===== src/rtl/data_mem_arbiter_pkg.sv =====
// Shared types and constants for the two-port data memory arbiter.
package arb_pkg;

    typedef enum logic [0:0] {
        IDLE = 1'b0,
        RD   = 1'b1
    } arb_state_t;

    localparam logic PORT_CPU = 1'b0;
    localparam logic PORT_AUX = 1'b1;

    localparam int unsigned DW_DEFAULT = 16;
    localparam int unsigned AW_DEFAULT = 12;

endpackage


===== src/rtl/data_mem_arbiter_if.sv =====
// Requester ports and memory port of the data memory arbiter, bundled as one interface.
interface data_mem_arbiter_if
    import arb_pkg::*;
#(
    parameter int unsigned DW = DW_DEFAULT,
    parameter int unsigned AW = AW_DEFAULT
) ();

    logic          Rd0, Wr0, Waitreq0;
    logic [AW-1:0] Addr0;
    logic [DW-1:0] WrData0, RdData0;

    logic          Rd1, Wr1, Waitreq1;
    logic [AW-1:0] Addr1;
    logic [DW-1:0] WrData1, RdData1;

    logic [AW-1:0] MemAddr;
    logic [DW-1:0] MemWrData, MemRdData;
    logic          MemWren;

    modport slave (
        input  Rd0, Wr0, Addr0, WrData0, Rd1, Wr1, Addr1, WrData1, MemRdData,
        output RdData0, Waitreq0, RdData1, Waitreq1, MemAddr, MemWrData, MemWren
    );

    modport master (
        output Rd0, Wr0, Addr0, WrData0, Rd1, Wr1, Addr1, WrData1, MemRdData,
        input  RdData0, Waitreq0, RdData1, Waitreq1, MemAddr, MemWrData, MemWren
    );

endinterface


===== src/rtl/data_mem_arbiter_pick.sv =====
// Winner select between the two requesters. ARB_ROUND_ROBIN_EN selects round robin,
// otherwise port 0 has fixed priority.
module arb_pick (
    input  logic req0,
    input  logic req1,
    input  logic last,
    output logic any,
    output logic winner
);

    assign any = req0 | req1;

`ifdef ARB_ROUND_ROBIN_EN
    // On contention the port that did not win last time goes first.
    assign winner = (req0 && req1) ? ~last : req1;
`else
    logic unused_last;
    assign unused_last = last;
    assign winner      = req1 & ~req0;
`endif

endmodule


===== src/rtl/data_mem_arbiter.sv =====
// Serialises two waitrequest-style requesters onto one registered-read memory.
// Define ARB_ROUND_ROBIN_EN for round-robin arbitration; default is port 0 priority.
module data_mem_arbiter
    import arb_pkg::*;
#(
    parameter int unsigned DW = DW_DEFAULT,
    parameter int unsigned AW = AW_DEFAULT
) (
    input logic               Clock,
    input logic               Reset,
    data_mem_arbiter_if.slave bus
);

    arb_state_t    state_q, state_d;
    logic          owner_q, owner_d;
    logic          last_q, last_d;
    logic          req0, req1, any_req, winner, win_wr;
    logic [AW-1:0] win_addr, own_addr;
    logic [DW-1:0] win_wdata;

    assign req0 = bus.Rd0 | bus.Wr0;
    assign req1 = bus.Rd1 | bus.Wr1;

    arb_pick u_pick (
        .req0   (req0),
        .req1   (req1),
        .last   (last_q),
        .any    (any_req),
        .winner (winner)
    );

    // Write wins over read when both strobes are raised on one port.
    assign win_wr    = winner ? bus.Wr1     : bus.Wr0;
    assign win_addr  = winner ? bus.Addr1   : bus.Addr0;
    assign win_wdata = winner ? bus.WrData1 : bus.WrData0;
    assign own_addr  = owner_q ? bus.Addr1  : bus.Addr0;

    always_comb begin
        state_d       = state_q;
        owner_d       = owner_q;
        last_d        = last_q;
        bus.MemAddr   = bus.Addr0;
        bus.MemWrData = bus.WrData0;
        bus.MemWren   = 1'b0;
        bus.Waitreq0  = req0;
        bus.Waitreq1  = req1;
        bus.RdData0   = '0;
        bus.RdData1   = '0;
        unique case (state_q)
            IDLE: begin
                if (any_req) begin
                    last_d        = winner;
                    bus.MemAddr   = win_addr;
                    bus.MemWrData = win_wdata;
                    if (win_wr) begin
                        bus.MemWren = 1'b1;
                        if (winner == PORT_AUX) bus.Waitreq1 = 1'b0;
                        else                    bus.Waitreq0 = 1'b0;
                    end else begin
                        owner_d = winner;
                        state_d = RD;
                    end
                end
            end
            RD: begin
                // Address held so the memory output stays tied to the owner's request.
                bus.MemAddr = own_addr;
                state_d     = IDLE;
                if (owner_q == PORT_AUX) begin
                    bus.Waitreq1 = 1'b0;
                    bus.RdData1  = bus.MemRdData;
                end else begin
                    bus.Waitreq0 = 1'b0;
                    bus.RdData0  = bus.MemRdData;
                end
            end
            default: state_d = IDLE;
        endcase
        if (Reset) begin
            bus.MemWren  = 1'b0;
            bus.Waitreq0 = 1'b1;
            bus.Waitreq1 = 1'b1;
            bus.RdData0  = '0;
            bus.RdData1  = '0;
        end
    end

    always_ff @(posedge Clock or posedge Reset) begin
        if (Reset) begin
            state_q <= IDLE;
            owner_q <= PORT_CPU;
            last_q  <= PORT_AUX;
        end else begin
            state_q <= state_d;
            owner_q <= owner_d;
            last_q  <= last_d;
        end
    end

endmodule


===== src/flat_wrapper.sv =====
// flat-port wrapper written by rule: the top's interface ports become plain ports
module data_mem_arbiter_flat import arb_pkg::*;
#(
    parameter int unsigned DW = DW_DEFAULT,
    parameter int unsigned AW = AW_DEFAULT
)
  (Clock, Reset, bus_Rd0, bus_Wr0, bus_Addr0, bus_WrData0, bus_Rd1, bus_Wr1, bus_Addr1, bus_WrData1, bus_MemRdData, bus_RdData0, bus_Waitreq0, bus_RdData1, bus_Waitreq1, bus_MemAddr, bus_MemWrData, bus_MemWren);
  data_mem_arbiter_if #(.DW(DW), .AW(AW)) bus_i ();
  input logic Clock;
  input logic Reset;
  input wire logic [$bits(bus_i.Rd0)-1:0] bus_Rd0;
  input wire logic [$bits(bus_i.Wr0)-1:0] bus_Wr0;
  input wire logic [$bits(bus_i.Addr0)-1:0] bus_Addr0;
  input wire logic [$bits(bus_i.WrData0)-1:0] bus_WrData0;
  input wire logic [$bits(bus_i.Rd1)-1:0] bus_Rd1;
  input wire logic [$bits(bus_i.Wr1)-1:0] bus_Wr1;
  input wire logic [$bits(bus_i.Addr1)-1:0] bus_Addr1;
  input wire logic [$bits(bus_i.WrData1)-1:0] bus_WrData1;
  input wire logic [$bits(bus_i.MemRdData)-1:0] bus_MemRdData;
  output wire logic [$bits(bus_i.RdData0)-1:0] bus_RdData0;
  output wire logic [$bits(bus_i.Waitreq0)-1:0] bus_Waitreq0;
  output wire logic [$bits(bus_i.RdData1)-1:0] bus_RdData1;
  output wire logic [$bits(bus_i.Waitreq1)-1:0] bus_Waitreq1;
  output wire logic [$bits(bus_i.MemAddr)-1:0] bus_MemAddr;
  output wire logic [$bits(bus_i.MemWrData)-1:0] bus_MemWrData;
  output wire logic [$bits(bus_i.MemWren)-1:0] bus_MemWren;
  assign bus_i.Rd0 = bus_Rd0;
  assign bus_i.Wr0 = bus_Wr0;
  assign bus_i.Addr0 = bus_Addr0;
  assign bus_i.WrData0 = bus_WrData0;
  assign bus_i.Rd1 = bus_Rd1;
  assign bus_i.Wr1 = bus_Wr1;
  assign bus_i.Addr1 = bus_Addr1;
  assign bus_i.WrData1 = bus_WrData1;
  assign bus_i.MemRdData = bus_MemRdData;
  assign bus_RdData0 = bus_i.RdData0;
  assign bus_Waitreq0 = bus_i.Waitreq0;
  assign bus_RdData1 = bus_i.RdData1;
  assign bus_Waitreq1 = bus_i.Waitreq1;
  assign bus_MemAddr = bus_i.MemAddr;
  assign bus_MemWrData = bus_i.MemWrData;
  assign bus_MemWren = bus_i.MemWren;
  data_mem_arbiter #(.DW(DW), .AW(AW)) u_core (.Clock(Clock), .Reset(Reset), .bus(bus_i));
endmodule

===== config.mk =====
export PLATFORM = asap7
export DESIGN_NAME = data_mem_arbiter_flat
export DESIGN_NICKNAME = d
export VERILOG_FILES = /design/src/rtl/data_mem_arbiter_pkg.sv /design/src/rtl/data_mem_arbiter_if.sv /design/src/rtl/data_mem_arbiter_pick.sv /design/src/rtl/data_mem_arbiter.sv /design/src/flat_wrapper.sv
export SDC_FILE = /design/constraint.sdc
export NUM_CORES = 1
export LEC_CHECK = 0
export ABC_AREA = 1
export BUFFER_PORTS_ARGS = -buffer_cell BUFx2_ASAP7_75t_R
export CORE_UTILIZATION = 44
export CORNER = TC
export CTS_CLUSTER_SIZE = 10
export DETAILED_ROUTE_END_ITERATION = 7
export PLACE_DENSITY = 0.95
export SLEW_MARGIN = 25
export SYNTH_ARGS = -nofsm -noshare
export SYNTH_HDL_FRONTEND = slang
export SYNTH_SLANG_ARGS = --single-unit

===== constraint.sdc =====
# times in ps, capacitances in fF
create_clock -name Clock -period 390 [get_ports Clock]
set_input_delay 39 -clock Clock [delete_from_list [all_inputs] [get_ports Clock]]
set_output_delay 39 -clock Clock [all_outputs]
set_load 2 [all_outputs]

# Word level (Yosys, flattened, before mapping)

Index checks and enable logic that the tools add are counted.

Register bits: 2
Bits of input ports: 78
Output and inout bits: 63
Word-level logic and storage cells: 43

Multiplexer cells: 33
Bitwise operators: 7
Reduce and logical (&&, ||, !) cells: 1

Operators by type and width:

| operator         | count |
|---|---|
| $mux 16          | 9 |
| $mux 12          | 3 |
| $pmux 12 s2      | 1 |
| $mux 1           | 17 |
| $pmux 1 s2       | 3 |
| $not 1->1        | 3 |
| $or 1x1->1       | 3 |
| $reduce_and 3->1 | 1 |
| $and 1x1->1      | 1 |

# Logic depth before layout (Yosys ltp)

Gate-level depths: netlist of run 1.

Word-level depth: 8
Depth in mapped cells: 6
Gate-level depth less buffers: 5

# Modules after synthesis

From an unflattened synthesis of run 1, not the netlist that was laid out.

Cells, all modules: 206
Area total of the unflattened synthesis: 21.987 um2

Modules (own cells, without submodules):

| module           | times used | cells each | area each (um2) | sequential area each (um2) |
|---|---|---|---|---|
| data_mem_arbiter | 1          | 202        | 21.578          | 1.137 |
| arb_pick         | 1          | 4          | 0.408           | 0.000 |

# Least setup slack after synthesis of run 1

No wires, ideal clock.

Kind: register to output
Start: register u_core.state_q
End: output port bus_RdData0[0]
Arrival time: 186.1 ps
Required time: 351.0 ps
Slack: 164.9 ps
Cell stages (with the launch flop): 5
Path buffers: 2
Cell sequence: DFFASRHQNx1 > BUFx6f > NOR2x2 > BUFx6f > AND3x1

Word-level cells in the longest chain between the ends: 2

Ends and longest elaborated chain:

| item                   | line                   | text |
|---|---|---|
| start, declared        | data_mem_arbiter.sv:14 | `arb_state_t state_q, state_d;` |
| start signal, assigned | data_mem_arbiter.sv:94 | `state_q <= state_d;` |
| $mux 16                | data_mem_arbiter.sv:49 | `unique case (state_q)` |
| $mux 16                | data_mem_arbiter.sv:79 | `if (Reset) begin` |
| end, declared          | flat_wrapper.sv:20     | `output wire logic [$bits(bus_i.RdData0)-1:0] bus_RdData0;` |

No other way between the ends.

# Final worst setup path of run 1

Start: register u_core.state_q
End: output port bus_MemAddr[1]

Word-level cells in the longest chain between the ends: 2

Ends and longest elaborated chain:

| item          | line                   | text |
|---|---|---|
| $not 1->1     | data_mem_arbiter.sv:49 |  |
| $pmux 12 s2 * | data_mem_arbiter.sv:49 |  |
| end, declared | flat_wrapper.sv:24     | `output wire logic [$bits(bus_i.MemAddr)-1:0] bus_MemAddr;` |

Mark *: on every way between the ends. The rest lies on a longest branch, timed or not.

==> results of run 1 <==
==> final timing paths <==
check,endpoint,cells after the start
max,bus_MemAddr[1],5
min,u_core.owner_q,2
max reg2reg,u_core.owner_q,4
min reg2reg,u_core.owner_q,1
max in group asynchronous,u_core.state_q,2
min in group Clock,u_core.state_q,3
==> where the power goes <==
group / internal (mW) / switching, mW
logic: 0.0369 / 0.0502
clock network: 0.00766 / 0.00315
registers: 0.00520 / 0.000654
==> worst max-delay path: stages (launching register included) <==
cell and delay (ps):
DFFASRHQNx1 59, BUFx3 49, NOR2x2 74, AOI22x1 37, OAI21x1 16, BUFx2 24
==> per-layer routing <==
layer  share of wire (%)  vias to the layer above  track usage (%)
M7                     0                        -                0
M6                     0                        0                0
M5                   8.7                        0            3.928
M4                    13                       71            3.914
M3                    45                      199            20.73
M2                    32                     1109            20.87
M1                     -                      961                -
==> through the flow <==
step                utilization [%]  total power [mW]  setup slack (ps)
finish                        70.60            0.1038             55.03
global route                  70.60            0.1087             38.53
CTS                           70.60            0.1044             54.17
detailed placement            70.09           0.09336             88.46
global placement              70.09           0.09222             91.52
floorplan                         -           0.06322             164.9
==> logic make-up after synthesis <==
family	after synthesis	synth area share [%]
compound gates	74	44.51
buf+inv	64	19.44
flops	2	3.757
other cells	1	0.2168
simple gates	70	32.08
==> sequential cells by signal, summed over array words and instances, names as in the netlist <==
name,flops
u_core.owner_q,1
u_core.state_q,1
==> layout make-up <==
class / count / area [µm²]
multi-input cells: 144 / 15.45
flip-flops and latches: 2 / 0.7582
tie cells: 2 / 0.08748
inverters: 46 / 2.070
clock buffers: 3 / 0.2187
well taps: 48 / 1.400
repair buffers: 145 / 10.64
fillers: 236 / 12.76
==> placed cells by master (no fill, tap or decap) <==
| cell | count |
|---|---|
| DFFASRHQNx1 | 2 |
| INVx1 | 44 |
| OR2x2 | 1 |
| NOR2x2 | 3 |
| AO21x1 | 2 |
| OA211x2 | 1 |
| INVx4 | 1 |
| BUFx2 | 143 |
| TIEHIx1 | 2 |
| NAND2x1 | 14 |
| AOI22x1 | 12 |
| NAND2x2 | 3 |
| AOI211x1 | 1 |
| BUFx3 | 5 |
| OAI21x1 | 58 |
| INVx2 | 1 |
| NOR2x1 | 4 |
| AND3x1 | 45 |
==> out/results.tsv, run 1 <==
metric	value	unit
crit-path max FO	28	
most instantiated cells after synthesis	58 x OAI21x1, 45 x AND3x1, 44 x INVx1	
antenna-violating nets left	0	
P&R area growth vs syn	51.80	%
final std cells w/o fill	390	
number of library cell types mapped by synthesis	19	
ant diodes	0	
P_leak	25.42	nW
M2 Wirelength	208	µm
clk_skew	0.5535	ps
min Tclk post-route	335.0	ps
crit path from	u_core.state_q	
synthesized instance count	211	
DR vias/cell	6.000	
die area	76.95	µm²
r2r setup slk	184	ps
slew margin rel.	60.30	%
Std-Cell Rows	24	
CTS tree	built	
Synth Warn #	1	
top-count cell post-synth	OAI21x1	
M4 wire len	85	µm
count of final hold-check violations	0	
CTS Root Buffer Type	BUFx2	
vias in the first global route	2278	
Die Width	8.772	µm
Remaining DRCs	0	
via count	2340	
CP startpoint kind	register	
ys flop type	DFFASRHQNx1	
All-Layer GR Usage	10.21	%
Detail Route M3 WL	291	µm
gr ovfl total	0	
reg-to-reg critical path startpoint	u_core.state_q	
Clock Pin Slew Worst Setup and Hold Paths	7	ps
Final period util	85.89	%
Initial Util	46.51	%
Die Y	8.772	µm
cts repair resizes	0	
dominant cells by area after synthesis	OAI21x1 34%, AND3x1 20%, INVx1 9.5%	
first-pass GRT wire length	1037	µm
endpoints failing setup	0	
worst endpoint required time	351	ps
Starting DRT DRC Count	53	
share of cells above drive strength 1	46.20	%
post-synthesis cell area	20.18	µm²
sequential area share after synthesis	3.757	%
CTS Buf Count	3	
ys async rst share	100.0	%
final WL	641	µm
Critical Path End Type	output port	
area share of the largest cell type after synthesis	33.53	%
arrival time worst endpoint	296	ps
Slew Limit Fails	0	
Core Footprint	43.39	µm²
Inst Count DP	387	
status	finished, final reports clean	
Crit Path Category	reg -> out	
largest net degree at the start of global routing	33	
placed cell areas	30.41	µm²
Setup Buffers After CTS	0	
WL per Instance	1.644	µm
slew at the pin closest to its max-slew limit	127.0	ps
htree depth	1	
Longest Clk Path Bufs	2	
drt first pass iters	4	
hpwl dp	556.5	µm
gpl congestion	0.5526	
unrepaired setup endpoints after global routing	no	
Min-Delay Path Class	in -> async	
register bit total from synthesis	2	
worst skew pair latency	32	ps
CTS Sinks	2	
Max-Cap Viols	0	
Mapped Avg Cell Area	0.09564	µm²
count of input and output buffers	140	
Total Neg Setup Slack	0	ps
Pwr Density	3388	nW/µm²
Max IR drop VDD	858.1	µV
number of hold buffers added after cts	0	
I/O pin count	141	
nets@finish	422	
Fin Hold WS	15.14	ps
top cell type by total area after synthesis	OAI21x1	
Design Area, Final	30.63	µm²
Highest Clock Rate	2985	MHz
Power figures use the tool's default switching activity.
==> run 2: changes to the inputs <==
CORE_UTILIZATION = 30   (was 44)
PLACE_DENSITY = 0.75   (was 0.95)
SYNTH_HIERARCHICAL = 1   (was not set)
SYNTH_MINIMUM_KEEP_SIZE = 0   (was not set)
==> out/results.tsv, run 2 <==
metric	value	unit
status	finished, final reports clean	
CTS Buf Count	3	
Starting DRT DRC Count	44	
share of cells above drive strength 1	51.35	%
Core Util, Final	44.69	%
die area	109.4	µm²
Synth Warn #	34	
Setup Buffers After CTS	0	
crit path from	bus_Wr1	
count of final hold-check violations	0	
I/O pin count	141	
Longest Clk Path Bufs	2	
crit-path max FO	13	
final worst setup slack	82.10	ps
unrepaired setup endpoints after global routing	no	
Clock Pin Slew Worst Setup and Hold Paths	7	ps
final std cells w/o fill	395	
Slew Limit Fails	0	
arrival time worst endpoint	269	ps
final WL	610	µm
synthesized instance count	203	
slowest stage delay, CP	40	ps
worst endpoint required time	351	ps
Initial Util	30.44	%
gpl congestion	0.5227	
Worst Reg-to-Reg Cells	4	
Std-Cell Rows	31	
cts repair resizes	0	
Critical Path End Type	output port	
htree depth	1	
cell family with most CP delay	buffers and inverters	
r2r endpoint	u_core/owner_q	
Min-Delay Path Class	in -> async	
post-synthesis cell area	21.46	µm²
Mapped Avg Cell Area	0.1057	µm²
placed cell areas	31.29	µm²
endpoints failing setup	0	
DR vias/cell	5.580	
CP Cell Sequence	BUFx2 -> INVx1 -> NAND2x1 -> INVx2 -> NOR2x2 -> AND2x4 -> INVx2 -> NOR2x1 -> OAI21x1 -> BUFx2	
number of hold buffers added after cts	0	
CTS tree	built	
antenna-violating nets left	0	
total power	0.1189	mW
via count	2204	
drt first pass iters	3	
Remaining DRCs	0	
worst skew pair latency	32	ps
r2r setup slk	169	ps
Die Width	10.46	µm
Slowest-stage cell, CP	INVx2	
Largest regs	u_core/owner_q (1), u_core/state_q (1)	
reg-to-reg critical path startpoint	u_core/state_q	
Max-Cap Viols	0	
largest net degree at the start of global routing	37	
commonest non-fill, non-tap cell in the layout	BUFx2	
most frequent cells in the layout	143 x BUFx2, 44 x OAI21x1, 42 x NAND2x1	
count of input and output buffers	140	
Buf/Inv on CP	5	
hpwl dp	536.6	µm
Worst path depth	10	
P_leak	27.48	nW
P&R area growth vs syn	46.81	%
slew at the pin closest to its max-slew limit	104.7	ps
crit path to	bus_MemAddr[9]	
Die Y	10.46	µm
Fin Hold WS	43.20	ps
CTS Sinks	2	
Max IR drop VDD	675.9	µV
Crit Path Category	in -> out	
Inst Count DP	392	
Setup WS pre-CTS	84.25	ps
nets@finish	413	
vias in the first global route	2204	
ant diodes	0	
gr ovfl total	0	
Total Neg Setup Slack	0	ps
clk_skew	0.4374	ps
CP startpoint kind	input port	
Highest Clock Rate	3248	MHz
All-Layer GR Usage	6.607	%
Design Area, Final	31.51	µm²
Core Footprint	70.51	µm²
min Tclk post-route	307.9	ps
CTS Root Buffer Type	BUFx2	
WL per Instance	1.544	µm
Pwr Density	3773	nW/µm²
Final period util	78.95	%
first-pass GRT wire length	974	µm
slew margin rel.	67.27	%
==> run 2: worst min path at each step <==
stage,startpoint,cells past startpoint,slack (ps),endpoint
global placement,Reset,3,77,u_core/state_q
detailed placement,Reset,3,78,u_core/state_q
global route,Reset,3,44,u_core/owner_q
floorplan,bus_Wr1,3,57,u_core/owner_q
finish,Reset,3,43,u_core/owner_q
CTS,Reset,3,43,u_core/owner_q
==> run 2: metal layers <==
layer	wire length [µm]	up-vias	global-route usage, %
M2	196	1030	12.87
M4	74	84	2.976
M5	67	0	3.862
M7	0	-	0
M3	272	172	12.71
M1	-	918	-
M6	0	0	0
==> run 2: report_power, final <==
part	internal, mW	switching (mW)	leakage (nW)
clock network	0.00766	0.00309	0.205
logic	0.0441	0.0558	26.9
registers	0.00556	0.00267	0.323
total	0.0573	0.0615	27.5
==> run 2: area by class of cell <==
class / count / area (µm²)
fillers: 377 / 39.00
repair buffers: 144 / 10.61
tie cells: 2 / 0.08748
inverters: 24 / 1.196
multi-input cells: 158 / 16.83
clock buffers: 3 / 0.2187
well taps: 62 / 1.808
flip-flops and latches: 2 / 0.7582
==> run 2: worst reg2reg max path: cells and delay by family, from the launching register on <==
kind                   cells  stage delay, ps
buffers and inverters      1              36
flip-flops                 1              89
AND/OR/NAND/NOR            2              64
AO/OA/AOI/OAI              1              10
==> run 3: changes to the inputs <==
clock period = 310 ps   (was 390 ps; I/O delays follow)
==> out/results.tsv, run 3 (synthesized netlist as in run 2, its figures left out) <==
metric	value	unit
Longest Clk Path Bufs	2	
ant diodes	0	
CTS Sinks	2	
Min-Delay Path Class	in -> async	
Clock Pin Slew Worst Setup and Hold Paths	7	ps
antenna-violating nets left	0	
share of cells above drive strength 1	51.50	%
Die Width	10.46	µm
worst endpoint required time	279	ps
Pwr Density	4751	nW/µm²
Slew Limit Fails	0	
via count	2276	
unrepaired setup endpoints after global routing	no	
WL per Instance	1.598	µm
Highest Clock Rate	3346	MHz
crit-path max FO	27	
Core Footprint	70.51	µm²
CP startpoint kind	register	
largest net degree at the start of global routing	37	
min Tclk post-route	298.8	ps
die area	109.4	µm²
Critical Path End Type	output port	
commonest non-fill, non-tap cell in the layout	BUFx2	
number of hold buffers added after cts	0	
Max IR drop VDD	1203	µV
hpwl dp	538.4	µm
Starting DRT DRC Count	42	
All-Layer GR Usage	6.815	%
I/O pin count	141	
Int Power	0.07244	mW
Largest regs	u_core/owner_q (1), u_core/state_q (1)	
total power	0.1503	mW
count of input and output buffers	140	
clock share of power	8.9	%
Setup Buffers After CTS	0	
DR vias/cell	5.747	
count of final hold-check violations	0	
CTS Root Buffer Type	BUFx2	
Setup WS pre-CTS	33.15	ps
gpl congestion	0.5181	
endpoints failing setup	0	
clk_skew	0.7468	ps
Max-Cap Viols	0	
slew at the pin closest to its max-slew limit	104.7	ps
Die Y	10.46	µm
vias in the first global route	2272	
Core Util, Final	44.85	%
P&R area growth vs syn	47.35	%
P_leak	27.66	nW
most frequent cells in the layout	143 x BUFx2, 44 x OAI21x1, 42 x NAND2x1	
first-pass GRT wire length	1008	µm
drt first pass iters	2	
gr ovfl total	0	
sw frac	51.77	%
worst skew pair latency	32	ps
final WL	633	µm
final worst setup slack	11.17	ps
Total Neg Setup Slack	0	ps
Remaining DRCs	0	
nets@finish	414	
CTS Buf Count	3	
r2r setup slk	72	ps
Initial Util	30.44	%
status	finished, final reports clean	
sequential power share	6.6	%
htree depth	1	
slew margin rel.	67.29	%
net switching power figure	0.07780	mW
Final period util	96.40	%
Crit Path Category	reg -> out	
combinational power share	84.5	%
arrival time worst endpoint	268	ps
CTS tree	built	
Std-Cell Rows	31	
## run 3: cell types whose count changed in the layout (fill, tap and decap cells not counted)
cell and change:
BUFx4f +1
## run 3: power groups by stage
stage / Sequential, mW / Clock (mW) / Combinational (mW)
floorplan: 0.00823 / 0 / 0.0943
global placement: 0.00989 / 0 / 0.126
detailed placement: 0.00991 / 0 / 0.128
CTS: 0.00984 / 0.0134 / 0.128
global route: 0.00997 / 0.0142 / 0.133
finish: 0.00988 / 0.0134 / 0.127
## run 3: worst max-delay path: stages (launching register included)
cell,delay (ps)
DFFASRHQNx1,82
BUFx4f,53
NAND2x2,36
NOR3x1,19
OAI21x1,15
BUFx2,24
## run 3: what timing repair did
| item | CTS | global route |
|---|---|---|
| setup endpoints to repair | 0 | 1 |
| resized for setup | 0 | 2 |
| hold endpoints to repair | 0 | 0 |
## run 3: final timing paths
| kind | start | to | depth (start not counted) |
|---|---|---|---|
| worst max-delay path | u_core/state_q | bus_Waitreq0 | 5 |
| worst min-delay path | Reset | u_core/owner_q | 3 |
| worst max register to register | u_core/state_q | u_core/owner_q | 4 |
| worst min register to register | u_core/owner_q | u_core/owner_q | 1 |
| max in group asynchronous | Reset | u_core/state_q | 3 |
| min in group Clock | bus_Wr1 | u_core/owner_q | 4 |
## run 3: cell type report
type / count / area (µm²)
Sequential cell: 2 / 0.7582
Timing Repair Buffer: 145 / 10.73
Fill cell: 385 / 38.88
Tie cell: 2 / 0.08748
Multi-Input combinational cell: 158 / 16.83
Inverter: 24 / 1.196
Clock buffer: 3 / 0.2187
Tap cell: 62 / 1.808
## run 3: layer usage
metal | part of all wire [%] | routed length, µm | GRT usage (%) | up-vias
M7 | 0 | 0 | 0 | -
M6 | 0 | 0 | 0 | 0
M5 | 9.2 | 58 | 3.250 | 0
M4 | 11 | 67 | 2.278 | 82
M3 | 45 | 283 | 13.02 | 182
M2 | 35 | 224 | 14.72 | 1092
M1 | - | - | - | 920
## run 3: stage by stage
| stage | std cells | area, µm² | hold slack [ps] |
|---|---|---|---|
| global route | 396 | 31.62 | 34.95 |
| global placement | 393 | 31.38 | 69.23 |
| floorplan | 204 | 21.51 | 48.98 |
| detailed placement | 393 | 31.38 | 69.71 |
| finish | 396 | 31.62 | 33.27 |
| CTS | 396 | 31.59 | 35.40 |
